### config.mk
export PLATFORM = asap7
export DESIGN_NAME = pipe_stage_skid_reg
export DESIGN_NICKNAME = d
export VERILOG_FILES = /design/src/rtl/pipe_stage_skid_reg_pkg.sv /design/src/rtl/pipe_stage_skid_reg_entry.sv /design/src/rtl/pipe_stage_skid_reg.sv
export SDC_FILE = /design/constraint.sdc
export NUM_CORES = 1
export LEC_CHECK = 0
export BUFFER_PORTS_ARGS = -buffer_cell BUFx2_ASAP7_75t_R
export CORE_AREA = 1.2 1.2 19 26.3
export CORNER = BC
export CTS_BUF_LIST = BUFx8_ASAP7_75t_R
export CTS_CLUSTER_SIZE = 14
export DETAILED_ROUTE_END_ITERATION = 10
export DIE_AREA = 0 0 20.2 27.5
export PLACE_DENSITY = 0.76
export SLEW_MARGIN = 25
export SYNTH_ARGS = -nofsm -noshare
export SYNTH_HDL_FRONTEND = slang
export SYNTH_SLANG_ARGS = --single-unit
### constraint.sdc
# times in ps, capacitances in fF
create_clock -name clk -period 190 [get_ports clk]
set_clock_uncertainty 10 [all_clocks]
set_input_delay 47.5 -clock clk [delete_from_list [all_inputs] [get_ports clk]]
set_output_delay 47.5 -clock clk [all_outputs]
set_load 10 [all_outputs]
### src/rtl/pipe_stage_skid_reg_pkg.sv
// Shared types for the handshaked pipeline stage register: WB controls,
// stage payload layout, FSM state encoding and the XZR capture helper.
package pipe_stage_skid_reg_pkg;

    localparam int DATA_W_DEF    = 64;
    localparam int NUM_LANES_DEF = 2;
    localparam int RD_W_DEF      = 5;

    localparam logic [4:0] XZR_IDX = 5'd31;

    typedef struct packed {
        logic reg_write;
        logic mem_to_reg;
    } struct_WB;

    typedef struct packed {
        struct_WB                                    wb;
        logic [RD_W_DEF-1:0]                         rd;
        logic [NUM_LANES_DEF-1:0][DATA_W_DEF-1:0]    lanes;
    } struct_stage_payload;

    // Encoding doubles as the occupancy count.
    typedef enum logic [1:0] {
        ST_EMPTY = 2'd0,
        ST_BUSY  = 2'd1,
        ST_FULL  = 2'd2
    } stage_state_e;

    function automatic struct_WB wb_capture(input struct_WB wb, input logic kill_write);
        struct_WB r;
        r = wb;
        if (kill_write) begin
            r.reg_write = 1'b0;
        end
        return r;
    endfunction

endpackage

### src/rtl/pipe_stage_skid_reg_entry.sv
// One payload slot of the stage: enabled register with asynchronous
// active-low clear, generic in width.
module stage_entry_reg #(
    parameter int W = 8
) (
    input  logic         clk_i,
    input  logic         rst_ni,
    input  logic         en_i,
    input  logic [W-1:0] d_i,
    output logic [W-1:0] q_o
);

    logic [W-1:0] data_q;

    always_ff @(posedge clk_i or negedge rst_ni) begin
        if (!rst_ni) begin
            data_q <= '0;
        end else if (en_i) begin
            data_q <= d_i;
        end
    end

    assign q_o = data_q;

endmodule

### src/rtl/pipe_stage_skid_reg.sv
// Handshaked pipeline stage register: N data lanes + rd + WB controls held in
// a main/skid pair so the stage can stall without dropping an accepted beat.
module pipe_stage_skid_reg
    import pipe_stage_skid_reg_pkg::*;
#(
    parameter int DATA_W       = 64,
    parameter int NUM_LANES    = 2,
    parameter int RD_W         = 5,
    parameter bit SKID_EN      = 1'b1,
    parameter bit XZR_SUPPRESS = 1'b1
) (
    input  logic                        clk,
    input  logic                        rst,
    input  logic                        flush,
    input  logic                        in_valid,
    output logic                        in_ready,
    input  logic [NUM_LANES*DATA_W-1:0] in_data,
    input  logic [RD_W-1:0]             in_rd,
    input  struct_WB                    in_wb,
    output logic                        out_valid,
    input  logic                        out_ready,
    output logic [NUM_LANES*DATA_W-1:0] out_data,
    output logic [RD_W-1:0]             out_rd,
    output struct_WB                    out_wb,
    output logic [1:0]                  occupancy,
    output logic [1:0]                  dbg_state_o
);

    localparam int LANES_W = NUM_LANES * DATA_W;
    localparam int PAY_W   = 2 + RD_W + LANES_W;

    stage_state_e     state_q, state_d;
    logic             in_ready_q, in_ready_d;
    logic             accept, drain;
    logic             main_en, skid_en, main_from_skid;
    logic             is_xzr;
    logic [PAY_W-1:0] in_pay, main_d, main_q, skid_q;
    struct_WB         main_wb;

    // Handshake: a beat moves on a port only in a cycle where valid and ready
    // are both high at the rising edge; valid never waits on ready, and once
    // out_valid is up the presented payload holds until it drains.
    assign accept = in_valid & in_ready;
    assign drain  = out_valid & out_ready;

    assign is_xzr = (XZR_SUPPRESS != 1'b0) && (in_rd == {RD_W{1'b1}});
    assign in_pay = {wb_capture(in_wb, is_xzr), in_rd, in_data};
    assign main_d = main_from_skid ? skid_q : in_pay;

    always_comb begin
        state_d        = state_q;
        main_en        = 1'b0;
        skid_en        = 1'b0;
        main_from_skid = 1'b0;
        if (flush) begin
            state_d = ST_EMPTY;
        end else begin
            case (state_q)
                ST_EMPTY: begin
                    if (accept) begin
                        state_d = ST_BUSY;
                        main_en = 1'b1;
                    end
                end
                ST_BUSY: begin
                    if (accept && drain) begin
                        main_en = 1'b1;
                    end else if (accept && SKID_EN) begin
                        state_d = ST_FULL;
                        skid_en = 1'b1;
                    end else if (drain) begin
                        state_d = ST_EMPTY;
                    end
                end
                ST_FULL: begin
                    if (drain) begin
                        state_d        = ST_BUSY;
                        main_en        = 1'b1;
                        main_from_skid = 1'b1;
                    end
                end
                default: state_d = ST_EMPTY;
            endcase
        end
    end

    assign in_ready_d = (state_d != ST_FULL);

    always_ff @(posedge clk or negedge rst) begin
        if (!rst) begin
            state_q    <= ST_EMPTY;
            in_ready_q <= 1'b1;
        end else begin
            state_q    <= state_d;
            in_ready_q <= in_ready_d;
        end
    end

    stage_entry_reg #(.W(PAY_W)) u_main (
        .clk_i  (clk),
        .rst_ni (rst),
        .en_i   (main_en),
        .d_i    (main_d),
        .q_o    (main_q)
    );

    stage_entry_reg #(.W(PAY_W)) u_skid (
        .clk_i  (clk),
        .rst_ni (rst),
        .en_i   (skid_en),
        .d_i    (in_pay),
        .q_o    (skid_q)
    );

    // Without the skid slot, a busy stage can only take a beat it drains at once.
    assign in_ready    = SKID_EN ? in_ready_q : (out_ready | ~out_valid);
    assign out_valid   = (state_q != ST_EMPTY);
    assign occupancy   = state_q;
    assign dbg_state_o = state_q;

    assign out_data = main_q[LANES_W-1:0];
    assign out_rd   = main_q[LANES_W +: RD_W];
    assign main_wb  = struct_WB'(main_q[PAY_W-1 -: 2]);

    // Flushed or drained entries keep their data but can never write back.
    assign out_wb.reg_write  = main_wb.reg_write & out_valid;
    assign out_wb.mem_to_reg = main_wb.mem_to_reg;

endmodule

==> results.toml, run 1 <==
[floorplan]
die_area_um2 = 556
fp.dieW_um = 20.2
dieHeight_um = 27.5
rows = 92
ios = 281
core-area_um2 = 440
start_util = 0.448

[synth]
yosys.area.top_type = "DFFASRHQNx1"
synth-simple-area-share = 0.127
synthXorXnorAreaFrac = 0.000813
synthCells = 1337
synth_comb_area_leader = "compound AO/OA/AOI/OAI gates"
synth_compound_area_frac = 0.222
avgSynthCellArea_um2 = 0.148
synth-seq-area-share = 0.525
async_flop_share = 1.00
synthAdderAreaFrac = 0
synth_common_cells = "DFFASRHQNx1, BUFx2, INVx1"
ys.flop_type = "DFFASRHQNx1"
ys_ff_latch = 273
yosysMostFrequentCell = "DFFASRHQNx1"
synth.area.top_cells = "DFFASRHQNx1, AOI21x1, OA211x2"
synth_top_area_share = 0.525
synthDistinctLibCells = 27
synth.cell_area_um2 = 197
yosys_warnings = 1

[power]
peakVddDrop_mv = 6.84
powerDensity_nw_per_um2 = 27600
p_leak_nw = 147

[worst_setup_path]
path_cells = "BUFx3 -> OR2x2 -> AND4x2 -> OA21x2 -> BUFx12f -> BUFx6f -> OA211x2 -> AOI21x1"
crit_path_start_kind = "flop"
crit_arrival_ps = 272
crit_path_end_kind = "flop"
path_class = "reg2reg"
crit_family = "compound AO/OA/AOI/OAI gates"
crit_required_ps = 229
crit_fanout = 9
critical_path_buf_inv_count = 3
slowest_delay_ps = 48
cp_slowest_cell = "DFFASRHQNx1"

[placed_design]
post-dp-hpwl_mm = 3.12
port-buffer-count = 280
place.gp.congestion = 0.554

[global_route]
grt_max_degree = 46
grt.total_usage = 0.102
grt_overflow = 0
grt_pass1_vias = 14276
grt_pass1_wl_mm = 7.52

[cells_and_area]
syn2layout_area_growth_pct = 36.0
diodes = 0
post-route-util = 0.610
drive_gt1_frac = 0.425
nets = 2242

[clocking]
clockBufferDepth = 3
cts_root_buffer = "BUFx8"
clk_pin_slew_ps = 13
cts_tree = "built"
cts_num_sinks = 273
numCtsBuffers = 29
clkLatencyLatePin_ps = 64
htree_levels = 1

[sta]
max_slew_margin = 0.731
hold_viol = 0
finalSetupViolCount = 411
setup_tns_ps = -10699
post-route-period-util = 1.23
worst_pin_slew_ps = 86.2
fin_crit_ps = 233
maxSlewViolCount = 0
worst_slack_ps = -42.9
max_freq_mhz = 4290
rsz0062_at_grt = "yes"

[flow_run]
maxCapViolations = 0

[route]
routed_wl_mm = 4.91
vias = 15195
post_drt_wl_per_cell_um = 2.13
detail-route-antenna-nets = 0
drt-initial-drc-count = 271
dr.pass1.iters = 4
drc = 0
avgViaCountPerCell = 6.59

[run_status]
outcome = "complete, but fails checks"
violations = "setup timing"

[worst_hold_path]
hp-class = "in2async"
==> sequential cells by signal (all words and copies together), names as in the netlist <==
name / count
u_main.q_o: 135
u_skid.q_o: 135
dbg_state_o: 2
in_ready: 1
==> power by group <==
part	switching, mW	internal, mW
logic	1.49	1.09
registers	0.465	2.78
clock network	0.755	0.824
==> worst paths after layout <==
check | from | to | slack (ps) | cells after the start
max in group asynchronous | rst | in_ready$_DFF_PN1_ | 112 | 3
worst max-delay path | dbg_state_o[0]$_DFF_PN0_ | u_main.q_o[33]$_DFFE_PN0P_ | -43 | 8
worst min register to register | u_main.q_o[86]$_DFFE_PN0P_ | u_main.q_o[86]$_DFFE_PN0P_ | 29 | 1
worst max register to register | dbg_state_o[0]$_DFF_PN0_ | u_main.q_o[33]$_DFFE_PN0P_ | -43 | 8
min in group clk | in_data[0] | u_main.q_o[0]$_DFFE_PN0P_ | 7 | 4
worst min-delay path | rst | u_main.q_o[134]$_DFFE_PN0P_ | 7 | 3
==> cells in the final DEF, fill, tap and decap left out, types with 2 or more instances in the layout <==
| master | count |
|---|---|
| AO21x1 | 135 |
| AOI21x1 | 136 |
| BUFx12f | 40 |
| BUFx2 | 534 |
| BUFx3 | 44 |
| BUFx4f | 5 |
| BUFx6f | 64 |
| BUFx8 | 34 |
| DFFASRHQNx1 | 273 |
| INVx1 | 153 |
| NAND2x1 | 136 |
| NOR2x1 | 108 |
| NOR2x2 | 28 |
| OA211x2 | 135 |
| OA21x2 | 3 |
| OR3x1 | 2 |
| TIEHIx1 | 273 |
==> kinds of logic after synthesis <==
| logic type | Yosys count |
|---|---|
| compound gates | 410 |
| xor+xnor | 1 |
| other cells | 1 |
| buf+inv | 368 |
| simple gates | 284 |
| flops | 273 |
==> layer usage <==
layer / routed length (um) / vias to the layer above / GRT usage
M5: 174 / 0 / 0.0258
M2: 1630 / 8268 / 0.233
M3: 2450 / 1278 / 0.211
M1: - / 5478 / -
M4: 660 / 171 / 0.0302
M7: 0 / - / 0
M6: 0 / 0 / 0
==> area by class of cell <==
cell class                 instances  area (um^2)
timing repair buffer             689         63.4
inverter                         141         6.28
tap                              184         5.37
clock buffer                      34         5.95
sequential                       273          103
clock inverter                    16        0.729
tie                              273         11.9
fill                            1875          172
multi-input combinational        695         71.0
==> timing repair <==
action,in CTS,in global routing
setup buffers,17,10
hold endpoints to repair,248,0
hold buffers,272,0
resized for setup,135,64
pin swaps,48,25
gates cloned,15,11
setup endpoints to repair,411,411
==> worst register-to-register path, stage by stage (launching register included) <==
cell         delay [ps]
DFFASRHQNx1          48
BUFx3                19
OR2x2                17
AND4x2               15
OA21x2               24
BUFx12f              18
BUFx6f               26
OA211x2              30
AOI21x1              10
==> through the flow <==
| stage | power (mW) | instances | hold slack, ps | cell area (um^2) | worst slack (ps) |
|---|---|---|---|---|---|
| after floorplan | 5.22 | 1609 | 11.7 | 212 | -18.7 |
| after global routing | 7.61 | 2305 | 2.11 | 268 | -47.2 |
| after detailed placement | 5.55 | 1933 | 29.4 | 228 | -37.7 |
| after CTS | 7.35 | 2287 | 0.807 | 263 | -41.3 |
| final | 7.41 | 2305 | 6.82 | 268 | -42.9 |
| after global placement | 5.51 | 1933 | 29.1 | 228 | -35.0 |
No activity file was read; power rests on OpenSTA's default activity.
==> run 2: changes to the inputs <==
==> constraint.sdc (replaced) <==
# times in ps, capacitances in fF
create_clock -name clk -period 190 [get_ports clk]
set_clock_uncertainty 10 [all_clocks]
set_input_delay 9.5 -clock clk [delete_from_list [all_inputs] [get_ports clk]]
set_output_delay 9.5 -clock clk [all_outputs]
set_load 10 [all_outputs]
==> run 2 against run 1 <==
- the run still ends with setup timing unresolved
- clock power up 11%
- global-route usage down 0.087 points
- design area up 8.1%
- via count up 15%
- routed wire length up 18%
- fmax up 2.0%
- power up 3.9%
- utilization up 4.9 points
- critical path type unchanged
- largest power group unchanged
==> results.toml, run 2 (synthesis gave the netlist of run 1 again) <==
[flow_run]
maxCapViolations = 0

[cells_and_area]
layout_commonest_cell = "BUFx2"
diodes = 0
syn2layout_area_growth_pct = 46.9
nets = 2626
post-route-util = 0.659
final_cell_mix = "BUFx2, DFFASRHQNx1, TIEHIx1"
drive_gt1_frac = 0.506

[run_status]
violations = "setup timing"
outcome = "complete, but fails checks"

[worst_setup_path]
crit_fanout = 8
crit_family = "buffers and inverters"
path_class = "reg2reg"
crit_path_start_kind = "flop"
slowest_delay_ps = 50
crit_required_ps = 231
r2r-end = "u_main.q_o[11]$_DFFE_PN0P_"
r2r_slack_ps = -38
worstRegToRegCells = 8
cp.depth = 8
path_cells = "BUFx6f -> AND3x4 -> OA21x2 -> BUFx6f -> BUFx3 -> BUFx3 -> OA211x2 -> AOI21x1"
crit_path_end_kind = "flop"
critical_path_buf_inv_count = 4
cp_slowest_cell = "DFFASRHQNx1"
crit_arrival_ps = 269
worstReg2RegStart = "dbg_state_o[0]$_DFF_PN0_"

[clocking]
htree_levels = 1
clk_pin_slew_ps = 14
cts_tree = "built"
numCtsBuffers = 30
clockBufferDepth = 3
cts_num_sinks = 273
cts_root_buffer = "BUFx8"
clkLatencyLatePin_ps = 65

[sta]
finalSetupViolCount = 275
worst_pin_slew_ps = 124
worst_slack_ps = -38.3
whs_ps = 6.68
post-route-period-util = 1.20
fin_crit_ps = 228
hold_viol = 0
max_slew_margin = 0.611
maxSlewViolCount = 0
max_freq_mhz = 4380
rsz0062_at_grt = "yes"

[route]
vias = 17474
post_drt_wl_per_cell_um = 2.15
routed_wl_mm = 5.79
dr.pass1.iters = 4
drc = 0
drt-initial-drc-count = 411
avgViaCountPerCell = 6.49
detail-route-antenna-nets = 0

[floorplan]
die_area_um2 = 556
fp.dieW_um = 20.2
ios = 281
core-area_um2 = 440
rows = 92
dieHeight_um = 27.5
start_util = 0.448

[global_route]
grt_pass1_wl_mm = 7.51
grt_pass1_vias = 14742
grt_overflow = 0
grt_max_degree = 43
grt.total_usage = 0.101

[power]
powerDensity_nw_per_um2 = 26600
peakVddDrop_mv = 7.67
p_leak_nw = 155

[placed_design]
post-dp-hpwl_mm = 3.08
port-buffer-count = 280
place.gp.congestion = 0.553
dp_worst_setup_slack_ps = -27.0

[worst_hold_path]
min_path_cells = 5
min_from = "in_valid"
hp-class = "in2reg"
min_to = "u_skid.q_o[132]$_DFFE_PN0P_"
run 2: cell types whose count changed in the layout (fill, tap and decap cells not counted), sizes merged:
cell / previous run / this run
BUF: 723 / 1112
INV: 157 / 155
run 2: layer usage:
metal / up-vias / wire [um] / track usage
M7: - / 0 / 0
M6: 0 / 0 / 0
M5: 0 / 243 / 0.0246
M4: 220 / 749 / 0.0278
M3: 1636 / 3000 / 0.215
M2: 9369 / 1800 / 0.226
M1: 6249 / - / -
run 2: per-stage QoR:
| step | setup TNS, ps | cell area [um^2] | instances | total power, mW |
|---|---|---|---|---|
| final | -5365 | 290 | 2692 | 7.70 |
| after global routing | -6202 | 290 | 2692 | 7.89 |
| after CTS | -3967 | 266 | 2389 | 7.46 |
| after detailed placement | -4250 | 227 | 1933 | 5.54 |
| after global placement | -3517 | 227 | 1933 | 5.51 |
| after floorplan | -2617 | 212 | 1609 | 5.22 |
run 2: worst max-delay path by stage:
stage / endpoint / startpoint / slack (ps)
after detailed placement: u_main.q_o[97]$_DFFE_PN0P_ / dbg_state_o[0]$_DFF_PN0_ / -27
after global placement: u_main.q_o[97]$_DFFE_PN0P_ / dbg_state_o[0]$_DFF_PN0_ / -22
after global routing: u_main.q_o[11]$_DFFE_PN0P_ / dbg_state_o[0]$_DFF_PN0_ / -39
after floorplan: u_main.q_o[100]$_DFFE_PN0P_ / dbg_state_o[0]$_DFF_PN0_ / -19
final: u_main.q_o[11]$_DFFE_PN0P_ / dbg_state_o[0]$_DFF_PN0_ / -38
after CTS: u_main.q_o[59]$_DFFE_PN0P_ / dbg_state_o[0]$_DFF_PN0_ / -27
run 2: tightest hold or removal path, delay by kind of cell:
| kind | cells | cell delay (ps) |
|---|---|---|
| compound gates | 1 | 15 |
| buf+inv | 3 | 43 |
| simple gates | 1 | 24 |
run 2: power breakdown:
part           switching [mW]  leakage, nW  total [mW]  internal (mW)
sequential              0.465         32.9        3.25           2.78
clock                   0.791         6.50        1.76          0.967
combinational            1.56          115        2.69           1.14
total                    2.81          155        7.70           4.89
run 2: timing repair:
item | 4_1_cts | 5_1_grt
gates resized for setup | 33 | 27
pin swaps | 29 | 36
hold endpoints to repair | 546 | 191
endpoints found under the setup margin | 276 | 276
hold buffers | 399 | 292
setup buffers | 1 | 4
cloned | 2 | 8
run 2: cell type report:
type,count,area (um^2)
clock buffer,40,7.00
sequential,273,103
clock inverter,14,0.773
tap,184,5.37
fill,1612,150
tie,273,11.9
inverter,141,6.28
timing repair buffer,1072,85.6
multi-input combinational,695,69.4
==> run 3: changes to the inputs <==
Settings changed: SKIP_LAST_GASP from default to 1.
==> run 3 against run 2 <==
- the flow still finishes with violations (setup timing)
- design area is 0.55% higher
- global-route usage is 0.071 points higher
- sequential share of layout area down 0.19 points
- sequential power hardly changed
- highest routed layer unchanged
- via count rose by 1.6%
- cell count up 0.26%
- critical path depth is 1 lower
- hold slack got worse by 0.37 ps
- routed wire length increased by 0.73%
- non-clock buffer count up 7
==> results.toml, run 3 (synthesis gave the netlist of run 1 again) <==
[floorplan]
ios = 281
rows = 92
die_area_um2 = 556
core-area_um2 = 440
dieHeight_um = 27.5
fp.dieW_um = 20.2
start_util = 0.448

[sta]
worst_slack_ps = -40.3
max_freq_mhz = 4340
whs_ps = 6.32
max_slew_margin = 0.617
fin_crit_ps = 230
maxSlewViolCount = 0
hold_viol = 0
finalSetupViolCount = 275
worst_pin_slew_ps = 123
post-route-period-util = 1.21
rsz0062_at_grt = "yes"

[cells_and_area]
nets = 2633
fill_cells = 1585
final_cell_mix = "BUFx2, DFFASRHQNx1, TIEHIx1"
syn2layout_area_growth_pct = 47.7
layout_commonest_cell = "BUFx2"
drive_gt1_frac = 0.507
diodes = 0

[route]
vias = 17749
wl_m2_mm = 1.79
wl_m3_mm = 3.07
detail-route-antenna-nets = 0
routed_wl_mm = 5.84
dr.max_layer_used = "M5"
drc = 0
drt-initial-drc-count = 409
post_drt_wl_per_cell_um = 2.16
avgViaCountPerCell = 6.58
wl_m4_um = 769
dr.pass1.iters = 4

[worst_setup_path]
crit_path_start_kind = "flop"
crit_family = "compound AO/OA/AOI/OAI gates"
worstReg2RegStart = "dbg_state_o[0]$_DFF_PN0_"
crit_fanout = 37
cp_slowest_cell = "DFFASRHQNx1"
slowest_delay_ps = 49
startpoint = "dbg_state_o[0]$_DFF_PN0_"
crit_arrival_ps = 271
path_class = "reg2reg"
critical_path_buf_inv_count = 3
crit_path_end_kind = "flop"
path_cells = "BUFx6f -> AND3x4 -> OA21x2 -> BUFx3 -> BUFx12f -> OA211x2 -> AOI21x1"
crit_required_ps = 231

[clocking]
clockBufferDepth = 3
numCtsBuffers = 30
cts_root_buffer = "BUFx8"
htree_levels = 1
cts_tree = "built"
clk_pin_slew_ps = 13
clkLatencyLatePin_ps = 67
cts_num_sinks = 273

[placed_design]
dp_worst_setup_slack_ps = -27.0
post-dp-hpwl_mm = 3.08
port-buffer-count = 280
place.gp.congestion = 0.553

[global_route]
grt_overflow = 0
grt_pass1_vias = 14757
grt.total_usage = 0.102
grt_max_degree = 43
grt_pass1_wl_mm = 7.56

[worst_hold_path]
min_from = "in_valid"
hp-class = "in2reg"

[run_status]
outcome = "complete, but fails checks"
violations = "setup timing"

[power]
powerDensity_nw_per_um2 = 26400
peakVddDrop_mv = 7.88
p_leak_nw = 157

[flow_run]
maxCapViolations = 0
-- run 3: cell types whose count changed in the layout (fill, tap and decap cells not counted) --
| cell | change |
|---|---|
| BUFx4 | +1 |
| BUFx12f | +7 |
| BUFx3 | +1 |
| BUFx6f | -4 |
| BUFx2 | +2 |
-- run 3: routing by layer --
layer / GRT usage / vias to the layer above
M7: 0 / -
M6: 0 / 0
M5: 0.0235 / 0
M4: 0.0285 / 210
M3: 0.218 / 1716
M2: 0.227 / 9560
M1: - / 6263
-- run 3: worst paths after layout --
| kind | to | slack (ps) | depth (start not counted) |
|---|---|---|---|
| worst max register to register | u_main.q_o[97]$_DFFE_PN0P_ | -40 | 7 |
| worst min-delay path | dbg_state_o[0]$_DFF_PN0_ | 6 | 6 |
| worst min register to register | u_main.q_o[19]$_DFFE_PN0P_ | 29 | 1 |
| worst max-delay path | u_main.q_o[97]$_DFFE_PN0P_ | -40 | 7 |
| min in group asynchronous | u_skid.q_o[131]$_DFFE_PN0P_ | 8 | 6 |
| max in group asynchronous | u_skid.q_o[76]$_DFFE_PN0P_ | 72 | 7 |
-- run 3: timing repair --
item / CTS / global route
hold endpoints to repair: 546 / 191
setup endpoints to repair: 276 / 276
setup buffers: 1 / 6
hold buffers: 399 / 292
gates cloned: 2 / 13
pin swaps: 24 / 26
resized for setup: 25 / 49
-- run 3: power by group --
| group | leakage, nW | internal, mW | switching (mW) |
|---|---|---|---|
| clock | 6.50 | 0.967 | 0.793 |
| combinational | 118 | 1.14 | 1.56 |
| sequential | 32.9 | 2.78 | 0.463 |
-- run 3: cell type report --
type	count	area (um^2)	area share
Multi-Input combinational cell	695	69.4	0.238
Timing Repair Buffer	1079	87.2	0.299
Tap cell	184	5.37	0.0184
Tie cell	273	11.9	0.0410
Clock buffer	40	7.00	0.0240
Sequential cell	273	103	0.355
Inverter	141	6.28	0.0216
Clock inverter	14	0.773	0.00265
-- run 3: worst register-to-register path: stages, from the launching register on --
cell and delay (ps):
DFFASRHQNx1 49, BUFx6f 20, AND3x4 19, OA21x2 21, BUFx3 17, BUFx12f 15, OA211x2 55, AOI21x1 10
-- run 3: per-stage QoR --
stage / instances / TNS [ps] / area (um^2) / total power [mW] / util
2_1_floorplan: 1609 / -2617 / 212 / 5.22 / -
3_3_place_gp: 1933 / -3517 / 227 / 5.51 / 0.517
3_5_place_dp: 1933 / -4250 / 227 / 5.54 / 0.517
4_1_cts: 2389 / -4740 / 266 / 7.46 / 0.604
5_1_grt: 2699 / -6824 / 291 / 7.89 / 0.663
6_report: 2699 / -5268 / 291 / 7.71 / 0.663
